===== config.mk =====
export PLATFORM = ihp-sg13g2
export DESIGN_NAME = mem_port_arbiter
export DESIGN_NICKNAME = d
export VERILOG_FILES = /design/src/rtl/mem_port_arbiter.sv
export SDC_FILE = /design/constraint.sdc
export NUM_CORES = 1
export LEC_CHECK = 0
export ABC_AREA = 1
export BUFFER_PORTS_ARGS = -buffer_cell sg13g2_buf_2
export CAP_MARGIN = 20
export CORE_MARGIN = 20
export CORE_UTILIZATION = 52
export CTS_CLUSTER_SIZE = 7
export DETAILED_ROUTE_END_ITERATION = 8
export PLACE_DENSITY = 0.83
export SYNTH_ARGS = -nofsm -noshare
export SYNTH_HDL_FRONTEND = slang
export SYNTH_SLANG_ARGS = --single-unit

===== constraint.sdc =====
create_clock -name CLK -period 1.38 [get_ports CLK]
set_input_delay 0.345 -clock CLK [delete_from_list [all_inputs] [get_ports CLK]]
set_output_delay 0.345 -clock CLK [all_outputs]
set_load 0.05 [all_outputs]

===== src/rtl/mem_port_arbiter.sv =====
// mem_port_arbiter: round-robin sharing of one single-ported line RAM between
// the instruction-fetch and load/store ports, one transaction at a time, with an ack watchdog.
module mem_port_arbiter #(
    parameter int ADDR_W  = 4,
    parameter int LINE_W  = 128,
    parameter int TIMEOUT = 255
) (
    input  logic                CLK,
    input  logic                RST_N,
    input  logic                i_req,
    input  logic [ADDR_W-1:0]   i_addr,
    output logic                i_gnt,
    output logic                i_rvalid,
    output logic [LINE_W-1:0]   i_rdata,
    output logic                i_rerr,
    input  logic                d_req,
    input  logic                d_we,
    input  logic [ADDR_W-1:0]   d_addr,
    input  logic [LINE_W-1:0]   d_wdata,
    input  logic [LINE_W/8-1:0] d_wstrb,
    output logic                d_gnt,
    output logic                d_rvalid,
    output logic [LINE_W-1:0]   d_rdata,
    output logic                d_rerr,
    output logic                mem_req,
    output logic                mem_we,
    output logic [ADDR_W-1:0]   mem_addr,
    output logic [LINE_W-1:0]   mem_wdata,
    output logic [LINE_W/8-1:0] mem_wstrb,
    input  logic                mem_ack,
    input  logic [LINE_W-1:0]   mem_rdata
);
    localparam int SW = LINE_W / 8;
    localparam logic [7:0] TO = 8'(TIMEOUT);

    typedef enum logic [1:0] {IDLE, BUSY, RESP} state_t;

    state_t              state_q, state_d;
    logic [7:0]          cnt_q, cnt_d;
    logic                own_q, own_d, last_q, last_d, err_q, err_d;
    logic                we_q, we_d;
    logic [ADDR_W-1:0]   addr_q, addr_d;
    logic [LINE_W-1:0]   wdata_q, wdata_d;
    logic [SW-1:0]       wstrb_q, wstrb_d;
    logic [LINE_W-1:0]   i_rdata_q, i_rdata_d, d_rdata_q, d_rdata_d;
    logic [LINE_W-1:0]   rd_val;
    logic                grant, sel_data;

    always_comb begin
        // gated by RST_N so no grant can leak out while reset is asserted
        grant     = RST_N && state_q == IDLE && (i_req || d_req);
        sel_data  = d_req && !(i_req && last_q);
        rd_val    = (mem_ack && !we_q) ? mem_rdata : '0;
        state_d   = state_q;
        cnt_d     = cnt_q;
        own_d     = own_q;
        last_d    = last_q;
        err_d     = err_q;
        we_d      = we_q;
        addr_d    = addr_q;
        wdata_d   = wdata_q;
        wstrb_d   = wstrb_q;
        i_rdata_d = i_rdata_q;
        d_rdata_d = d_rdata_q;
        if (grant) begin
            state_d = BUSY;
            own_d   = sel_data;
            last_d  = sel_data;
            we_d    = sel_data && d_we;
            addr_d  = sel_data ? d_addr : i_addr;
            wdata_d = sel_data ? d_wdata : '0;
            wstrb_d = sel_data ? d_wstrb : '0;
        end else if (state_q == BUSY) begin
            cnt_d = cnt_q + 8'd1;
            if (mem_ack || cnt_d == TO) begin
                state_d   = RESP;
                err_d     = !mem_ack;
                i_rdata_d = own_q ? i_rdata_q : rd_val;
                d_rdata_d = own_q ? rd_val : d_rdata_q;
            end
        end else if (state_q == RESP) begin
            state_d = IDLE;
            cnt_d   = '0;
        end
    end

    always_ff @(posedge CLK or negedge RST_N) begin
        if (!RST_N) begin
            state_q   <= IDLE;
            cnt_q     <= '0;
            own_q     <= 1'b0;
            last_q    <= 1'b1;
            err_q     <= 1'b0;
            we_q      <= 1'b0;
            addr_q    <= '0;
            wdata_q   <= '0;
            wstrb_q   <= '0;
            i_rdata_q <= '0;
            d_rdata_q <= '0;
        end else begin
            state_q   <= state_d;
            cnt_q     <= cnt_d;
            own_q     <= own_d;
            last_q    <= last_d;
            err_q     <= err_d;
            we_q      <= we_d;
            addr_q    <= addr_d;
            wdata_q   <= wdata_d;
            wstrb_q   <= wstrb_d;
            i_rdata_q <= i_rdata_d;
            d_rdata_q <= d_rdata_d;
        end
    end

    assign i_gnt     = grant && !sel_data;
    assign d_gnt     = grant && sel_data;
    assign mem_req   = state_q == BUSY;
    assign mem_we    = we_q;
    assign mem_addr  = addr_q;
    assign mem_wdata = wdata_q;
    assign mem_wstrb = wstrb_q;
    assign i_rvalid  = state_q == RESP && !own_q;
    assign d_rvalid  = state_q == RESP && own_q;
    assign i_rerr    = i_rvalid && err_q;
    assign d_rerr    = d_rvalid && err_q;
    assign i_rdata   = i_rdata_q;
    assign d_rdata   = d_rdata_q;
endmodule


* Word level (Yosys, flattened, before mapping)
Index checks and enable logic that the tools add are counted.
Word-level totals: register bits after elaboration 418, bits of input ports 286, logic and storage cells 55
Operators by class: add/subtract/negate cells 1, equality and inequality tests 4, multiplexer cells 10, bitwise gates (word level) 2, reduce and logical (&&, ||, !) cells 27
Operators with widths (number):
- $mux 128 | 2
- $mux 16 | 1
- $mux 8 | 2
- $logic_and 1x1->1 | 12
- $add 8x1->8 const B | 1
- $eq 8x8->1 const B | 1
- $mux 2 | 4
- $reduce_and 4->1 | 2
- $logic_not 1->1 | 5
- $mux 4 | 1
- $reduce_and 2->1 | 2
- $ne 3x1->1 const B | 1
- $reduce_and 3->1 | 1
- $reduce_bool 3->1 | 1
- $eq 2x1->1 const B | 1
- $eq 2x2->1 const B | 1
- $logic_not 2->1 | 1
- $logic_or 1x1->1 | 2
- $not 1->1 | 2
- $reduce_bool 2->1 | 1

* Depth between registers and ports, before layout
Gate-level depths: netlist of run 1.
depth after elaboration 6, gate-level depth with buffers 13, gate-level depth less buffers 10

* Least setup slack after synthesis of run 1
Ideal clock, no wire load.
kind input to register, from input port RST_N, to register addr_q[0] (netlist: mem_addr[0]), arrival time 1297 ps, required time 1248 ps, setup slack -48 ps, stages on the path 6, buffers on the path 0, path through nand3_1 a21oi_1 inv_1 nor2_1 inv_1 o21ai_1
Between the ends: word-level cells in the longest chain between the ends 2
RTL lines:
- start, declared | RTL line 9 | input logic RST_N,
- $logic_and 1x1->1 (2 in a row) | RTL line 51 | grant = RST_N && state_q == IDLE && (i_req || d_req);
- end signal, assigned | RTL line 107 | addr_q <= addr_d;
- end, declared | RTL line 42 | logic [ADDR_W-1:0] addr_q, addr_d;
Every way passes these cells. A chain may end at the register's enable or synchronous reset.

* Worst setup path in the final report of run 1
from register cnt_q[1], to register i_rdata_q[123] (netlist: i_rdata[123])
Between the ends: word-level cells in the longest chain between the ends 4
RTL lines:
- start, declared | RTL line 39 | logic [7:0] cnt_q, cnt_d;
- start signal, assigned | RTL line 102 | cnt_q <= cnt_d;
- $add 8x1->8 | RTL line 74 | cnt_d = cnt_q + 8'd1;
- $eq 8x8->1 | RTL line 75 | if (mem_ack || cnt_d == TO) begin
- $logic_or 1x1->1 | RTL line 75
- $reduce_and 4->1 (no line)
- end signal, assigned | RTL line 110 | i_rdata_q <= i_rdata_d;
- end, declared | RTL line 45 | logic [LINE_W-1:0] i_rdata_q, i_rdata_d, d_rdata_q, d_rdata_d;
Every way passes these cells.

==> results of run 1 <==
[power breakdown]
part,internal (uW),switching (uW)
combinational,8690,16700
sequential,23900,2860
clock,8470,4090
[state kept, by name, summed over array words and instances, names as in the netlist, 2 cells and up]
signal     cells
d_rdata      128
i_rdata      128
mem_wdata    128
mem_wstrb     16
cnt_q          8
mem_addr       4
state_q        2
[per-stage QoR]
stage                     hold slack, ns  total power, uW  worst slack, ns
after global placement             0.275            47000          -0.0680
after detailed placement           0.278            47500           -0.179
final                              0.126            64700           -0.116
after floorplan                    0.281            39700           0.0149
after global routing              0.0760            66300           -0.225
after CTS                         0.0812            60400          -0.0995
[path summary, 6_finish.rpt]
path                                        endpoint  slack, ns                       from  depth (start not counted)
max in group asynchronous    d_rdata[56]$_DFFE_PN0P_       0.39                      RST_N                          6
max                         i_rdata[123]$_DFFE_PN0P_      -0.12       cnt_q[1]$_DFFE_PN0P_                         13
min reg2reg                mem_wdata[45]$_DFFE_PN0P_       0.29  mem_wdata[45]$_DFFE_PN0P_                          2
min                        mem_wdata[88]$_DFFE_PN0P_       0.13                d_wdata[88]                          3
min in group asynchronous  mem_wdata[75]$_DFFE_PN0P_       0.37                      RST_N                          3
max reg2reg                 i_rdata[123]$_DFFE_PN0P_      -0.12       cnt_q[1]$_DFFE_PN0P_                         13
[cells in the mapped netlist]
cell	instances	share of area
buf_8	7	0.0048
nand2_2	226	0.071
a21oi_2	1	0.00042
inv_2	3	0.00063
xnor2_1	1	0.00042
inv_1	165	0.026
nor3_1	3	0.00079
nand3_1	262	0.069
buf_16	24	0.032
a21oi_1	7	0.0018
nand2_1	450	0.095
buf_4	2	0.00084
nand2b_1	2	0.00053
buf_2	32	0.0084
nor2_1	6	0.0013
dfrbpq_1	418	0.59
nor2b_1	129	0.034
o21ai_1	159	0.042
nor2_2	2	0.00063
a22oi_1	4	0.0013
buf_1	67	0.014
xor2_1	1	0.00042
[repair_timing]
| action | in CTS | in global routing |
|---|---|---|
| endpoints found under the hold margin | 0 | 0 |
| resized for setup | 96 | 407 |
| gates cloned | 0 | 0 |
| setup endpoints to repair | 241 | 266 |
| pin swaps | 5 | 70 |
| setup buffers | 7 | 43 |
[layer usage]
layer,up-vias,share of wire
Metal5,-,0.0075
Metal3,1261,0.43
Metal4,60,0.075
Metal1,8616,-
Metal2,9445,0.49
[final cells by class]
class	instances	area [um2]	share of cell area
timing repair buffer	1078	13500	0.269
sequential	418	20500	0.407
inverter	168	949	0.0189
clock inverter	1	7.26	0.000144
clock buffer	81	3650	0.0726
multi-input combinational	1253	11700	0.232
[cells by family after synthesis]
logic type,Yosys count,synth area share
simple gates,1080,0.273
buf+inv,300,0.0865
compound gates,171,0.0454
flops,418,0.595
xor+xnor,2,0.000843
[worst register-to-register path: stages (launching register included)]
cell	delay, ns
dfrbpq_2	0.19
nand2_2	0.06
nor2_2	0.11
nand3_1	0.13
a21oi_2	0.10
nand3_1	0.12
nand2_2	0.12
nand2_2	0.11
buf_2	0.11
buf_8	0.09
buf_8	0.08
buf_16	0.07
nand2_2	0.04
nand2_2	0.06
[layout by cell type (no fill, tap or decap), drive strengths merged]
cell / instances
o21ai: 159
nor2b: 129
xor2: 1
buf: 1159
dfrbpq: 418
a21oi: 8
nand3: 262
nor3: 3
inv: 169
nor2: 8
nand2b: 2
xnor2: 1
nand2: 676
a22oi: 4
==> impl_metrics.toml, run 1 <==
[worst_setup_path]
cp_slowest_cell = "dfrbpq_2"
path_class = "reg2reg"
crit_chain = "nand2_2 > nor2_2 > nand3_1 > a21oi_2 > nand3_1 > nand2_2 > nand2_2 > buf_2 > buf_8 > buf_8 > buf_16 > nand2_2 > nand2_2"
crit_path_start_kind = "register"
worst_path_largest_cell_delay_ns = 0.19
crit_arrival_ns = 1.77
path_buf_inv = 4
cp.required_ns = 1.65
cp-end-kind = "register"
cp_common_cell = "nand2_2"
cp_top_family = "simple AND/OR/NAND/NOR gates"
crit_fanout = 5

[die]
ios = 698
core_area_um2 = 65000
fp.dieArea_um2 = 88400
initial_core_util = 0.529
die_w_um = 297
die_y_um = 297
taps = 0
fp-row-count = 67

[run]
drv_cap = 0

[clocking]
root_buffer = "buf_8"
holdBufCountCts = 0
clkSinkCount = 418
cts_tree = "done"
cts_inserted_buffers = 77
clock_path_buffers = 3
path_clk_slew_ns = 0.02
clk_latency_ns = 0.40
h-tree-depth = 4

[final_layout]
fillers = 2120
stdcell_area_um2 = 50300
synthToLayoutAreaGrowth_pct = 46.0
final_net_count = 3282
drive_above_1_share = 0.471
fin_util = 0.773
antenna_cells = 0
final_cells = 2999

[synthesis]
synth.distinct_cells = 22
yosysWarnings = 1
ys_ff_latch = 418
synth_fp_nets = 2257
netlist_area_um2 = 34400
ys_seq_area_frac = 0.595
synth_cells = 1971
synth_area_per_cell_um2 = 17.5

[detailed_routing]
dr.pass1.iters = 4
ant_nets = 0
drc_errors = 0
wire_per_inst_um = 39.1
avgViaCountPerCell = 6.46
vias = 19400
routed-wl-metal4_um = 8810
routed_wl_um = 117000
wl_metal3_um = 50400
drt_iter0_drc = 1793
routedLengthmetal2_um = 57100

[global_route]
gr-usage-metal4 = 0.00979
overflow = 0
grt_use_metal2 = 0.336
use_metal3 = 0.235
antenna_found_initial = 0
grt_busiest_layer = "Metal2"
grt_max_degree = 17
grt_use_total = 0.143
grt_pass1_vias = 17800
grt_pass1_wl_um = 144000

[timing]
worstMarginPinSlew_ns = 0.280
setup_viol = 248
fmax_ghz = 0.668
period_minus_slack_ns = 1.50
slew_headroom = 0.888
drv_fanout = 1
period_share = 1.08
grt_setup_unrepaired = "yes"
tns_ns = -10.26
drv_slew = 0
fin_worst_skew_ns = 0.0129
fin_ws_ns = -0.116
hold_violations = 0

[power]
p_per_area_nw_per_um2 = 1290
ir_worst_vdd_v = 0.0236
p_leak_uw = 1.54

[status]
violations = "max-fanout violations, negative setup slack"
outcome = "finished with violations"

[placed_design]
placed_area_um2 = 42000
hpwl_um = 80300
placedCellCount = 2871
place_congestion = 0.687
io_buffers = 697

[min_path]
hold_class = "in2reg"
(Power assumes the default switching activity.)
==> run 2, diff against run 1 <==
--- a/config.mk
+++ b/config.mk
@@ -6,13 +6,14 @@
 export NUM_CORES = 1
 export LEC_CHECK = 0
 export ABC_AREA = 1
-export BUFFER_PORTS_ARGS = -buffer_cell sg13g2_buf_2
 export CAP_MARGIN = 20
+export CORE_ASPECT_RATIO = 0.9
 export CORE_MARGIN = 20
-export CORE_UTILIZATION = 52
+export CORE_UTILIZATION = 62
 export CTS_CLUSTER_SIZE = 7
 export DETAILED_ROUTE_END_ITERATION = 8
-export PLACE_DENSITY = 0.83
+export DONT_BUFFER_PORTS = 1
+export PLACE_DENSITY = 0.82
 export SYNTH_ARGS = -nofsm -noshare
 export SYNTH_HDL_FRONTEND = slang
 export SYNTH_SLANG_ARGS = --single-unit
==> run 2 against run 1 <==
  * The run still ends with max-fanout violations, negative setup slack unresolved
  * Core utilization fell by 2.0 points
  * Total power fell by 11%
  * Flip-flop and latch count did not move
  * Via count fell by 19%
  * Wire length fell by 18%
  * Combinational power fell by 64%
  * Critical path type is now reg2out
  * Critical endpoint is now i_gnt
  * Highest routed layer unchanged
==> impl_metrics.toml, run 2 (synthesis gave the netlist of run 1 again) <==
[status]
outcome = "finished with violations"
violations = "max-fanout violations, negative setup slack"

[timing]
grt_setup_unrepaired = "yes"
period_minus_slack_ns = 1.50
setup_viol = 182
fin_ws_ns = -0.122
fin_worst_skew_ns = 0.00850
drv_slew = 0
drv_fanout = 1
worstMarginPinSlew_ns = 0.575
fmax_ghz = 0.666
hold_slack_ns = 0.0633
hold_violations = 0
slew_headroom = 0.771
period_share = 1.09

[worst_setup_path]
critPathLaunch = "state_q[0]$_DFFE_PN0P_"
worstReg2RegStart = "cnt_q[0]$_DFFE_PN0P_"
crit_chain = "inv_2 > nand3_1 > a21oi_2 > inv_2 > nor2_2 > buf_8"
path_class = "reg2out"
cp-end-kind = "output pin"
cp.required_ns = 1.03
worst_path_largest_cell_delay_ns = 0.19
cp_common_cell = "inv_2"
crit_path_start_kind = "register"
regToRegSetupSlack_ns = -0.10
crit_fanout = 3
crit_arrival_ns = 1.16
r2r-end = "i_rdata[121]$_DFFE_PN0P_"
cp_slowest_cell = "dfrbpq_1"
reg2reg_depth = 12

[placed_design]
place_congestion = 0.724
dp_slack_ns = -0.365
placed_area_um2 = 35500
io_buffers = 0
hpwl_um = 66800

[detailed_routing]
dr.pass1.iters = 5
wire_per_inst_um = 43.0
drt_iter0_drc = 1405
avgViaCountPerCell = 7.05
drc_errors = 0
vias = 15700
routed_wl_um = 95800
ant_nets = 0

[final_layout]
synthToLayoutAreaGrowth_pct = 19.0
antenna_cells = 0
fillers = 1898
layout_common_cells = "448 x nand2_1, 418 x dfrbpq_1, 262 x nand3_1"
regArea_um2 = 20500
fin_util = 0.753
stdcell_area_um2 = 41000
drive_above_1_share = 0.231
multiInputGateArea_um2 = 11000
layout_commonest_cell = "nand2_1"
final_net_count = 2512

[global_route]
grt_pass1_vias = 14500
overflow = 0
grt_use_total = 0.145
grt_pass1_wl_um = 125000
grt_max_degree = 420
antenna_found_initial = 0

[power]
p_per_area_nw_per_um2 = 1410
p_leak_uw = 1.25
ir_worst_vdd_v = 0.0316

[die]
fp.dieArea_um2 = 76000
ios = 698
taps = 0
core_area_um2 = 54400
initial_core_util = 0.633
die_y_um = 264
die_w_um = 288
fp-row-count = 58

[min_path]
hold_class = "in2reg"
min_to = "mem_wdata[62]$_DFFE_PN0P_"
holdCritStartpoint = "d_wdata[62]"
hold_depth = 2

[clocking]
path_clk_slew_ns = 0.02
clock_path_buffers = 3
root_buffer = "buf_8"
cts_tree = "done"
cts_inserted_buffers = 77
h-tree-depth = 4
holdBufCountCts = 0
clk_latency_ns = 0.39
clkSinkCount = 418

[run]
drv_cap = 0
[run 2: critical path: cells and delay by family, from the launching register on]
family                 cells  cell delay (ns)
and+or+nand+nor            2             0.20
AOI/OAI and AO/OA          1             0.14
buffers and inverters      3             0.23
DFF                        1             0.19
[run 2: final cells by class]
type | count | share of cell area
clock inverter | 1 | 0.000177
timing repair buffer | 308 | 0.119
sequential | 418 | 0.500
multi-input combinational | 1253 | 0.269
inverter | 168 | 0.0229
clock buffer | 81 | 0.0891
[run 2: worst max-delay path by stage]
stage / depth (start not counted) / to / slack [ns]
after floorplan: 4 / d_rerr / 0.01
after global placement: 7 / mem_wdata[73]$_DFFE_PN0P_ / -0.24
after detailed placement: 9 / mem_wdata[91]$_DFFE_PN0P_ / -0.37
after CTS: 5 / i_gnt / -0.19
after global routing: 5 / i_gnt / -0.47
final: 6 / i_gnt / -0.12
[run 2: metal layers]
layer   GRT usage  wire length (um)  vias up
Metal1          -                 -     7072
Metal2      0.352             46500     7687
Metal3      0.236             42100      923
Metal4    0.00526              6650       32
Metal5   0.000626               516        -
[run 2: timing repair]
action,in CTS,in global routing
resized for setup,90,101
setup buffers,12,19
setup endpoints to repair,254,438
pin swaps,5,28
[run 2: power by group]
group	total, uW	switching (uW)	internal [uW]
registers	36100	12100	23900
logic	9120	5070	4050
clock network	12400	3970	8470
[run 2: through the flow]
step	instances	total power (uW)	setup TNS, ns
final	2229	57600	-8.12
after global routing	2229	59100	-73.39
after CTS	2212	56400	-7.83
after detailed placement	2118	43600	-46.21
after global placement	2115	43100	-34.87
after floorplan	1971	39700	0
==> run 3, diff against run 2 <==
--- a/config.mk
+++ b/config.mk
@@ -13,6 +13,7 @@
 export CTS_CLUSTER_SIZE = 7
 export DETAILED_ROUTE_END_ITERATION = 8
 export DONT_BUFFER_PORTS = 1
+export HOLD_SLACK_MARGIN = 0.15
 export PLACE_DENSITY = 0.82
 export SYNTH_ARGS = -nofsm -noshare
 export SYNTH_HDL_FRONTEND = slang
==> run 3 against run 2 <==
  * The run still ends with max-fanout violations, negative setup slack unresolved
  * Critical path depth up 6
  * Sequential power up 1%
  * Design area up 11%
  * Worst hold slack better by 0.060 ns
  * Flip-flop and latch count unchanged
  * Via count up 24%
  * Global-route usage up 4.2 points
  * Clock power up 3%
  * Fmax down 7.2%
  * Die area unchanged
  * Register-to-register slack worse by 0.14 ns
  * Critical path type is now reg2reg
  * Largest cell class unchanged
  * Largest power group unchanged
==> impl_metrics.toml, run 3 (synthesis gave the netlist of run 1 again) <==
[final_layout]
synthToLayoutAreaGrowth_pct = 32.5
antenna_cells = 0
layout_commonest_cell = "nand2_1"
drive_above_1_share = 0.211
layout_common_cells = "439 x nand2_1, 418 x dfrbpq_1, 265 x dlygate4sd3_1"
final_cells = 2499
fillers = 1332
final_net_count = 2782

[die]
initial_core_util = 0.633
core_area_um2 = 54400
die_y_um = 264
die_w_um = 288
taps = 0
fp-row-count = 58
fp.dieArea_um2 = 76000
ios = 698

[global_route]
use_metal3 = 0.279
grt_pass1_vias = 17200
grt_use_total = 0.187
antenna_found_initial = 0
gr-usage-metal4 = 0.0287
grt_busiest_layer = "Metal2"
grt_use_metal2 = 0.465
grt_max_degree = 420
overflow = 0
grt_pass1_wl_um = 159000

[power]
power_uw = 60200
p_sw_uw = 23300
switching_share = 0.387
ir_worst_vdd_v = 0.0530
p_per_area_nw_per_um2 = 1320
p_seq_frac = 0.607
p_int_uw = 37000
power_frac_clock = 0.213
combPwrFrac = 0.181
p_leak_uw = 1.12

[timing]
grt_setup_unrepaired = "yes"
worstMarginPinSlew_ns = 0.645
drv_slew = 0
setup_viol = 407
hold_slack_ns = 0.124
fmax_ghz = 0.618
fin_ws_ns = -0.238
slew_headroom = 0.743
period_minus_slack_ns = 1.62
fin_worst_skew_ns = 0.00987
tns_ns = -44.22
hold_violations = 0
drv_fanout = 1
period_share = 1.17

[worst_setup_path]
crit_chain = "nand2_2 > nor2_2 > xnor2_1 > nor2b_1 > nand3_1 > nand2_2 > buf_8 > buf_8 > buf_8 > buf_4 > nand3_1 > nand2_1"
cp-end-kind = "register"
crit_path_start_kind = "register"
cp_common_cell = "buf_8"
path_class = "reg2reg"
cp_slowest_cell = "dfrbpq_1"
crit_fanout = 8
cp.required_ns = 1.64
crit_arrival_ns = 1.87
worst_path_largest_cell_delay_ns = 0.21

[clocking]
cts_tree = "done"
root_buffer = "buf_8"
clk_latency_ns = 0.39
clkSinkCount = 418
cts_inserted_buffers = 77
path_clk_slew_ns = 0.03
h-tree-depth = 4
clock_path_buffers = 3

[detailed_routing]
wire_per_inst_um = 50.2
vias = 19500
ant_nets = 0
drc_errors = 0
dr.pass1.iters = 5
routed_wl_um = 125000
avgViaCountPerCell = 7.78
drt_iter0_drc = 2708

[placed_design]
io_buffers = 0
dp_slack_ns = -0.365
hpwl_um = 66800
place_congestion = 0.724
placedCellCount = 2118

[status]
outcome = "finished with violations"
violations = "max-fanout violations, negative setup slack"

[min_path]
hold_class = "in2async"

[run]
drv_cap = 0
run 3: changes by cell type in the layout (fill, tap and decap cells not counted):
cell / before / now
buf_8: 82 / 75
buf_4: 47 / 37
dlygate4sd3_1: 0 / 265
nor2_1: 2 / 4
nor2_2: 6 / 4
buf_2: 36 / 46
nand2_1: 448 / 439
buf_16: 104 / 115
buf_1: 120 / 121
nand2_2: 228 / 237
run 3: final timing paths:
check	start	endpoint	slack, ns	cells past startpoint
worst max-delay path	cnt_q[3]$_DFFE_PN0P_	d_rdata[86]$_DFFE_PN0P_	-0.24	12
worst max register to register	cnt_q[3]$_DFFE_PN0P_	d_rdata[86]$_DFFE_PN0P_	-0.24	12
max in group asynchronous	RST_N	i_rdata[72]$_DFFE_PN0P_	0.80	0
worst min register to register	cnt_q[4]$_DFFE_PN0P_	cnt_q[4]$_DFFE_PN0P_	0.36	2
min in group CLK	mem_rdata[97]	d_rdata[97]$_DFFE_PN0P_	0.19	3
worst min-delay path	RST_N	mem_wdata[100]$_DFFE_PN0P_	0.12	0
run 3: cell type report:
type,count,area [um2],area share
sequential,418,20500,0.449
multi-input combinational,1253,11000,0.242
timing repair buffer,578,9490,0.208
clock buffer,81,3650,0.0801
inverter,168,936,0.0205
clock inverter,1,7.26,0.000159
run 3: power by group through the flow:
stage	sequential (uW)	clock, uW	combinational, uW
after floorplan	34100	0	5590
after global placement	36000	0	7140
after detailed placement	36000	0	7650
after CTS	36000	12300	8630
after global routing	36800	13100	11500
final	36600	12800	10900
run 3: per-layer routing:
metal / share of wire / routed length, um / vias to the layer above
Metal1: - / - / 7609
Metal3: 0.40 / 50200 / 2187
Metal4: 0.15 / 18500 / 182
Metal2: 0.43 / 54300 / 9475
Metal5: 0.019 / 2370 / -
run 3: per-stage QoR:
stage,instance area (um2),util
floorplan,34400,-
global route,45600,0.838
detailed placement,35500,0.653
finish,45600,0.838
global placement,35500,0.652
CTS,44100,0.810
run 3: critical path: cells and delay by family (launching register included):
kind,cells,cell delay (ns)
buffers and inverters,4,0.40
xor gates and xnor gates,1,0.10
and+or+nand+nor,7,0.78
DFF,1,0.21
run 3: repair_timing:
action	in CTS	in global routing
setup buffers	12	29
endpoints found under the setup margin	254	416
cloned	0	0
endpoints found under the hold margin	354	1
hold buffers	264	1
gates resized for setup	90	125
pin swaps	5	35
